## src/rtl/counter_cmd_driver.sv

```systemverilog
// Command driver for an external up/down/load counter. Turns accepted
// commands into one-cycle strobes and checks the counter against a shadow model.
module counter_cmd_driver #(
  parameter int W     = 8,
  parameter int WRAPW = 16
) (
  input  logic             clk,
  input  logic             srst_n,
  input  logic             cmd_valid,
  output logic             cmd_ready,
  input  logic [1:0]       cmd_op,
  input  logic [W-1:0]     cmd_arg,
  output logic             load,
  output logic             up,
  output logic             down,
  output logic [W-1:0]     data,
  input  logic [W-1:0]     count,
  input  logic             rollover,
  output logic             done,
  output logic [W-1:0]     exp_count,
  output logic [WRAPW-1:0] wrap_cnt,
  output logic             mismatch,
  output logic [1:0]       state_dbg
);

  // Handshake: a command is taken on a rising edge where cmd_valid && cmd_ready;
  // cmd_ready is high only in IDLE, and cmd_* are not looked at otherwise.
  typedef enum logic [1:0] {S_IDLE, S_LOAD, S_RUN, S_DONE} state_t;

  localparam logic [1:0] OP_NOP  = 2'b00;
  localparam logic [1:0] OP_LOAD = 2'b01;
  localparam logic [1:0] OP_UP   = 2'b10;
  localparam logic [1:0] OP_DOWN = 2'b11;

  state_t           state_q, state_d;
  logic [W-1:0]     arg_q, arg_d;
  logic [W-1:0]     remain_q, remain_d;
  logic             dir_down_q, dir_down_d;
  logic             load_q, load_d;
  logic             up_q, up_d;
  logic             down_q, down_d;
  logic [W-1:0]     data_q, data_d;
  logic             done_q, done_d;
  logic             ready_q, ready_d;
  logic [W-1:0]     exp_q, exp_d;
  logic [WRAPW-1:0] wrap_q, wrap_d;
  logic             mismatch_q, mismatch_d;

  always_comb begin
    state_d    = state_q;
    arg_d      = arg_q;
    remain_d   = remain_q;
    dir_down_d = dir_down_q;
    case (state_q)
      S_IDLE: begin
        if (cmd_valid) begin
          case (cmd_op)
            OP_LOAD: begin
              arg_d   = cmd_arg;
              state_d = S_LOAD;
            end
            OP_UP, OP_DOWN: begin
              dir_down_d = (cmd_op == OP_DOWN);
              remain_d   = cmd_arg;
              state_d    = (cmd_arg != '0) ? S_RUN : S_DONE;
            end
            OP_NOP:  state_d = S_DONE;
            default: state_d = S_DONE;
          endcase
        end
      end
      S_LOAD: state_d = S_DONE;
      S_RUN: begin
        remain_d = remain_q - 1'b1;
        if (remain_q == {{(W-1){1'b0}}, 1'b1}) state_d = S_DONE;
      end
      S_DONE:  state_d = S_IDLE;
      default: state_d = S_IDLE;
    endcase

    // Strobes are flops loaded from the next state, so they align with it.
    load_d  = (state_d == S_LOAD);
    data_d  = load_d ? arg_d : '0;
    up_d    = (state_d == S_RUN) && !dir_down_d;
    down_d  = (state_d == S_RUN) && dir_down_d;
    done_d  = (state_d == S_DONE);
    ready_d = (state_d == S_IDLE);
  end

  // Shadow counter moves on the same edge the real counter sees the strobe.
  always_comb begin
    exp_d  = exp_q;
    wrap_d = wrap_q;
    if (load_q)      exp_d = data_q;
    else if (up_q)   exp_d = exp_q + 1'b1;
    else if (down_q) exp_d = exp_q - 1'b1;
    if (((up_q && (&exp_q)) || (down_q && (exp_q == '0))) && !(&wrap_q))
      wrap_d = wrap_q + 1'b1;
    mismatch_d = mismatch_q | (count != exp_q) | (rollover != (&exp_q));
  end

  always_ff @(posedge clk) begin
    if (!srst_n) begin
      state_q    <= S_IDLE;
      arg_q      <= '0;
      remain_q   <= '0;
      dir_down_q <= 1'b0;
      load_q     <= 1'b0;
      up_q       <= 1'b0;
      down_q     <= 1'b0;
      data_q     <= '0;
      done_q     <= 1'b0;
      ready_q    <= 1'b1;
      exp_q      <= '0;
      wrap_q     <= '0;
      mismatch_q <= 1'b0;
    end else begin
      state_q    <= state_d;
      arg_q      <= arg_d;
      remain_q   <= remain_d;
      dir_down_q <= dir_down_d;
      load_q     <= load_d;
      up_q       <= up_d;
      down_q     <= down_d;
      data_q     <= data_d;
      done_q     <= done_d;
      ready_q    <= ready_d;
      exp_q      <= exp_d;
      wrap_q     <= wrap_d;
      mismatch_q <= mismatch_d;
    end
  end

  assign cmd_ready = ready_q;
  assign load      = load_q;
  assign up        = up_q;
  assign down      = down_q;
  assign data      = data_q;
  assign done      = done_q;
  assign exp_count = exp_q;
  assign wrap_cnt  = wrap_q;
  assign mismatch  = mismatch_q;
  assign state_dbg = state_q;

endmodule

```

## config.mk

```make
export PLATFORM = ihp-sg13g2
export DESIGN_NAME = counter_cmd_driver
export DESIGN_NICKNAME = d
export VERILOG_FILES = /design/src/rtl/counter_cmd_driver.sv
export SDC_FILE = /design/constraint.sdc
export NUM_CORES = 1
export LEC_CHECK = 0
export ABC_AREA = 1
export BUFFER_PORTS_ARGS = -buffer_cell sg13g2_buf_2
export CORE_MARGIN = 17
export CORE_UTILIZATION = 45
export CTS_BUF_LIST = sg13g2_buf_8
export CTS_CLUSTER_SIZE = 7
export DETAILED_ROUTE_END_ITERATION = 8
export GPL_TIMING_DRIVEN = 0
export HOLD_SLACK_MARGIN = 0.1
export PLACE_DENSITY = 0.71
export SYNTH_ARGS = -nofsm -noshare
export SYNTH_HDL_FRONTEND = slang
export SYNTH_SLANG_ARGS = --single-unit
```

## constraint.sdc

```tcl
create_clock -name clk -period 1.34 [get_ports clk]
set_input_delay 0.134 -clock clk [delete_from_list [all_inputs] [get_ports clk]]
set_output_delay 0.134 -clock clk [all_outputs]
set_load 0.05 [all_outputs]
```

==> impl_metrics.csv, run 1 <==
group,metric,value,unit
outcome,outcome,"finished with violations",
outcome,violations,"setup timing",
routing,dr.first_iter.drc_count,252,
power_and_ir_drop,leakage,279.4,nW
floorplanning,io_pins,62,
synthesis,synthMuxAreaShare,0,%
routing,wl,11.17,mm
floorplanning,coreArea,10780,sq um
global_route,grt_max_degree,9,
floorplanning,die_w,139.9,um
finish,utilization,63.57,%
critical_path,cp_max_fo,6,
sta,clock_skew,0.003019,ns
sta,post-route-min-period,1.557,ns
flow_run,cap_violations,0,
place,placed_area,6027,sq um
routing,first_pass_iters,4,
critical_path,crit_path_max_incr_delay,0.19,ns
sta,finalSetupTns,-2.935,ns
synthesis,ys_warn_count,1,
place,io_buffers,61,
synthesis,synthTopCellsByArea,"dfrbpq_1 (48%), nor2_1 (8.0%), nand2_1 (6.9%)",
global_route,grt_overflow,0,
place,globalplace.congestion,0.4851,
routing,route.detailed.drc,0,
floorplanning,row_count,27,
finish,drive_above_1_share,24.95,%
sta,drv_slew,0,
synthesis,yosysTopAreaCell,"dfrbpq_1",
critical_path,slowest_stage,"dfrbpq_2",
critical_path,setup.worst_path.class,"reg2reg",
synthesis,netlist.area_leader.share,47.54,%
finish,fillers,586,
floorplanning,dieArea,19580,sq um
clocking,insertion_delay,0.17,ns
synthesis,yosysSeqAreaShare,47.54,%
finish,diodes,0,
synthesis,synthSimpleGateAreaFrac,26.92,%
hold_path,hold_path_class,"in2reg",
synthesis,postSynthCellCount,360,
sta,finalSetupViolCount,16,
sta,tightest_slew,0.2947,ns
power_and_ir_drop,power_density,578.0,nW/um^2
sta,hold_violations,0,
clocking,cts_root_buf,"buf_8",
critical_path,crit_path_start_kind,"flop",
power_and_ir_drop,p_total,0.003960,W
synthesis,synth-compound-area-share,12.61,%
finish,nets,550,
synthesis,syn_avg_cell_area,14.03,sq um
critical_path,regToRegSetupSlack,-0.22,ns
sta,finalCritPeriodShare,116.2,%
place,hpwlAfterDp,8.066,mm
routing,antenna_left,0,
critical_path,cp-end-kind,"flop",
place,dp_slack,-0.4656,ns
global_route,track_usage,7.828,%
clocking,cts_tree,"done",
synthesis,synth_comb_area_leader,"simple AND/OR/NAND/NOR gates",
routing,post_drt_wl_per_cell,20.96,um
global_route,grt_pass1_vias,2839,
power_and_ir_drop,ir_drop,7.435,mV
sta,rsz0062_at_grt,"yes",
synthesis,synthXorXnorAreaFrac,4.887,%
clocking,cts_buffers,9,
critical_path,cp.arrival,1.61,ns
clocking,cts.sinks,49,
floorplanning,initial_core_util,46.85,%
routing,viasPerCell,5.356,
clocking,clockBufferDepth,2,
floorplanning,die_h,139.9,um
finish,design_area,6851,sq um
finish,syn2layout_area_growth,35.68,%
synthesis,ys_types,27,
clocking,h-tree-depth,3,
sta,drv_fanout,0,
floorplanning,tap-cell-count,0,
finish,final_cell_mix,"buf_2 (65), inv_1 (58), nor2_1 (50)",
finish,layout_commonest_cell,"buf_2",
synthesis,netlist_area,5049,sq um
critical_path,cp.required,1.40,ns
routing,route.vias.total,2855,
critical_path,path_cells,"nand2_2 -> nor3_2 -> nand4_1 -> buf_2 -> nor3_2 -> nand3_1 -> nor3_2 -> nand3_1 -> buf_4 -> buf_8 -> buf_1 -> nand3_1 -> nand2_1 -> nor2b_1",
global_route,antenna_found_initial,0,
synthesis,synth-seq-cells,49,
sta,worst_slack,-0.2172,ns
clocking,path_clk_slew,0.03,ns
sta,max_freq,0.6422,GHz
sta,maxSlewHeadroom,88.25,%
global_route,grt_pass1_wl,17.42,mm
==> final timing paths <==
| path | depth (start not counted) | to | startpoint |
|---|---|---|---|
| min reg2reg | 2 | wrap_cnt[14]$_SDFFE_PN0P_ | wrap_cnt[15]$_SDFFE_PN0P_ |
| max reg2reg | 14 | wrap_cnt[7]$_SDFFE_PN0P_ | wrap_cnt[1]$_SDFFE_PN0P_ |
| min | 3 | data[1]$_SDFF_PN0_ | cmd_arg[1] |
| max | 14 | wrap_cnt[7]$_SDFFE_PN0P_ | wrap_cnt[1]$_SDFFE_PN0P_ |
==> synth_stat cells <==
| cell | number |
|---|---|
| nor3_2 | 3 |
| a21oi_1 | 35 |
| nand2_2 | 3 |
| a21oi_2 | 1 |
| xnor2_1 | 11 |
| nor2b_1 | 7 |
| buf_8 | 2 |
| nand4_1 | 6 |
| nor4_1 | 4 |
| nand2b_1 | 4 |
| buf_4 | 1 |
| o21ai_1 | 17 |
| nor2_1 | 56 |
| buf_1 | 5 |
| nor3_1 | 13 |
| nand3_1 | 15 |
| a22oi_1 | 10 |
| a21o_1 | 1 |
| inv_1 | 54 |
| nand3b_1 | 4 |
| nand2_1 | 48 |
| dfrbpq_1 | 49 |
| a221oi_1 | 2 |
| inv_2 | 1 |
| xor2_1 | 6 |
| and2_1 | 1 |
| tiehi | 1 |
==> layout make-up <==
class | count | area [sq um] | share of cell area, %
multi-input combinational | 247 | 2375 | 34.67
buffer | 8 | 114.3 | 1.668
inverter | 55 | 306.6 | 4.476
timing repair buffer | 109 | 1034 | 15.10
sequential | 49 | 2415 | 35.25
clock buffer | 9 | 212.3 | 3.099
tie | 49 | 355.6 | 5.191
clock inverter | 7 | 38.10 | 0.5561
==> what timing repair did <==
item,4_1_cts,5_1_grt
gates cloned,0,0
resized for setup,24,30
hold buffers,0,0
endpoints found under the setup margin,19,19
pin swaps,12,19
setup buffers,34,14
==> critical path: cells and delay by family, from the launching register on <==
kind | cells | cell delay (ns)
buf+inv | 4 | 0.36
flops | 1 | 0.19
simple gates | 10 | 0.88
==> through the flow <==
step	instances	hold WS, ns
floorplan	408	0.2156
global placement	469	0.2913
detailed placement	478	0.2956
CTS	527	0.1246
global route	533	0.1252
finish	533	0.1326
==> power by group <==
group	switching (W)	total, W	internal (W)
Combinational	0.000531	0.000849	0.000318
Sequential	0.0000876	0.00222	0.00213
Clock	0.000383	0.000893	0.000510
==> routing by layer <==
metal   track usage (%)  routed length (um)
Metal5                0                   0
Metal4          0.02369                 337
Metal3            11.51                4623
Metal2            20.90                6210
==> cells by family (layout without fill, tap and decap cells) <==
kind of cell / Yosys count / in the layout
other cells: 1 / 49
compound gates: 66 / 66
simple gates: 164 / 164
xor+xnor: 17 / 17
flops: 49 / 49
buf+inv: 63 / 188
==> flip-flops by register name (all words and copies together) (netlist names), 2 cells and up <==
name	cells
data	8
exp_count	8
remain_q	8
state_dbg	2
wrap_cnt	16
No activity file was read; power rests on OpenSTA's default activity.
==> inputs of run 2 (changes only) <==
--- a/config.mk
+++ b/config.mk
@@ -14,7 +14,7 @@
 export DETAILED_ROUTE_END_ITERATION = 8
 export GPL_TIMING_DRIVEN = 0
 export HOLD_SLACK_MARGIN = 0.1
-export PLACE_DENSITY = 0.71
+export PLACE_DENSITY = 0.69
 export SYNTH_ARGS = -nofsm -noshare
 export SYNTH_HDL_FRONTEND = slang
 export SYNTH_SLANG_ARGS = --single-unit
==> constraint.sdc (replaced) <==
create_clock -name clk -period 1.9 [get_ports clk]
set_input_delay 0.19 -clock clk [delete_from_list [all_inputs] [get_ports clk]]
set_output_delay 0.19 -clock clk [all_outputs]
set_load 0.05 [all_outputs]
==> impl_metrics.csv, run 2 (synthesis gave the netlist of run 1 again) <==
group,metric,value,unit
critical_path,r2r-start,"wrap_cnt[1]$_SDFFE_PN0P_",
critical_path,cp.arrival,1.81,ns
finish,syn2layout_area_growth,25.69,%
power_and_ir_drop,net-switching-power,0.0006631,W
sta,finalCritPeriodShare,92.69,%
sta,finalSetupTns,0,ns
outcome,outcome,"completed",
finish,final_cell_mix,"buf_2 (62), inv_1 (61), nor2_1 (56)",
hold_path,worstHoldStart,"cmd_arg[2]",
power_and_ir_drop,power_density,427.8,nW/um^2
critical_path,crit_path_max_incr_delay,0.20,ns
sta,max_freq,0.5678,GHz
clocking,cts.sinks,49,
floorplanning,die_w,139.9,um
global_route,grt_max_degree,9,
routing,post_drt_wl_per_cell,20.25,um
place,dp_slack,-0.002722,ns
sta,maxSlewHeadroom,88.79,%
clocking,cts_root_buf,"buf_8",
critical_path,setup.worst_path.class,"reg2reg",
power_and_ir_drop,leakage,297.7,nW
routing,route.detailed.drc,0,
power_and_ir_drop,p_clk_share,23.0,%
global_route,grt_overflow,0,
floorplanning,row_count,27,
power_and_ir_drop,p_seq_share,57.4,%
finish,design_area,6347,sq um
critical_path,path_cells,"nand2_2 -> nor3_2 -> nand4_1 -> buf_2 -> nor3_2 -> nand3_1 -> nor3_2 -> nand3_1 -> buf_8 -> buf_8 -> buf_4 -> nand3_1 -> nand2_1 -> nor2_1",
routing,wl,10.17,mm
clocking,path_clk_slew,0.03,ns
floorplanning,initial_core_util,46.85,%
floorplanning,dieArea,19580,sq um
sta,worst_slack,0.1389,ns
critical_path,worstRegToRegCells,14,
global_route,antenna_found_initial,0,
global_route,track_usage,7.359,%
finish,diodes,0,
clocking,cts_hold_buffers,0,
power_and_ir_drop,p_int,0.002052,W
critical_path,cp.required,1.95,ns
critical_path,crit_path_start_kind,"flop",
flow_run,cap_violations,0,
routing,route.vias.total,2610,
place,io_buffers,61,
sta,drv_fanout,0,
finish,largest_reg_flops,16,
place,placed_area,6017,sq um
finish,drive_above_1_share,16.93,%
routing,antenna_left,0,
floorplanning,io_pins,62,
floorplanning,tap-cell-count,0,
routing,dr.first_iter.drc_count,132,
critical_path,slowest_stage,"dfrbpq_2",
global_route,grt_pass1_wl,16.46,mm
clocking,h-tree-depth,3,
routing,first_pass_iters,4,
clocking,insertion_delay,0.17,ns
clocking,cts_buffers,9,
finish,layout_commonest_cell,"buf_2",
finish,fillers,629,
hold_path,hold_end,"data[2]$_SDFF_PN0_",
power_and_ir_drop,p_sw_share,24.42,%
hold_path,hold_path_class,"in2reg",
finish,utilization,58.89,%
sta,finalSetupViolCount,0,
critical_path,cp_max_fo,8,
critical_path,reg2reg_to,"wrap_cnt[9]$_SDFFE_PN0P_",
critical_path,regToRegSetupSlack,0.14,ns
floorplanning,die_h,139.9,um
sta,post-route-min-period,1.761,ns
global_route,grt_pass1_vias,2727,
finish,regArea,2404,sq um
sta,clock_skew,0.003093,ns
routing,viasPerCell,5.199,
sta,hold_violations,0,
critical_path,cp-end-kind,"flop",
finish,multi_input_area,2243,sq um
floorplanning,coreArea,10780,sq um
power_and_ir_drop,combinationalPowerShare,19.6,%
finish,nets,519,
sta,tightest_slew,0.2811,ns
clocking,clockBufferDepth,2,
power_and_ir_drop,ir_drop,4.395,mV
sta,holdWs,0.1875,ns
sta,drv_slew,0,
clocking,cts_tree,"done",
place,globalplace.congestion,0.4808,
place,hpwlAfterDp,8.052,mm
hold_path,holdPathStages,3,
==> run 2: cell type report <==
class	count	area share, %
sequential	49	37.88
multi-input combinational	247	35.33
timing repair buffer	78	10.81
tie	49	5.603
inverter	55	4.746
clock buffer	9	3.345
buffer	8	1.687
clock inverter	7	0.6003
==> run 2: metrics by stage <==
stage / cells / power (W)
floorplan: 408 / 0.001955
global placement: 469 / 0.002085
detailed placement: 478 / 0.002100
finish: 502 / 0.002715
global route: 502 / 0.002846
CTS: 495 / 0.002731
==> run 2: per-layer routing <==
layer   up-vias  routed length (um)  track usage, %  share of wire (%)
Metal4        0                 176               0                1.7
Metal3       37                4445           11.84                 44
Metal2     1136                5544           18.34                 55
Metal1     1437                   -               -                  -
Metal5        -                   0               0                  0
==> run 2: repair_timing <==
item                                   CTS  global route
resized for setup                        0             5
setup endpoints to repair                1             7
pin swaps                                1             7
endpoints found under the hold margin    0             0
setup buffers                            1             7
==> run 2: how the worst max path moves through the flow <==
stage                                        start  cells after the start                        end  slack (ns)
final                     wrap_cnt[1]$_SDFFE_PN0P_                     14   wrap_cnt[9]$_SDFFE_PN0P_        0.14
after global routing      wrap_cnt[1]$_SDFFE_PN0P_                     14   wrap_cnt[9]$_SDFFE_PN0P_       -0.03
after detailed placement  wrap_cnt[1]$_SDFFE_PN0P_                     13   wrap_cnt[9]$_SDFFE_PN0P_      -0.003
after CTS                 wrap_cnt[1]$_SDFFE_PN0P_                     13   wrap_cnt[9]$_SDFFE_PN0P_        0.08
after global placement    wrap_cnt[1]$_SDFFE_PN0P_                     11  wrap_cnt[13]$_SDFFE_PN0P_        0.25
after floorplan           wrap_cnt[1]$_SDFFE_PN0P_                     12   wrap_cnt[0]$_SDFFE_PN0P_        0.27
==> run 2: worst max-delay path, delay by kind of cell, from the launching register on <==
kind	cells	cell delay (ns)
and+or+nand+nor	10	1.05
buffers and inverters	4	0.39
DFF	1	0.20
==> run 2: power groups by stage <==
stage                     combinational [W]  clock (W)  sequential, W
after detailed placement           0.000528          0        0.00157
final                              0.000532   0.000625        0.00156
after CTS                          0.000531   0.000642        0.00156
after floorplan                    0.000317          0        0.00164
after global routing               0.000594   0.000683        0.00157
after global placement             0.000516          0        0.00157
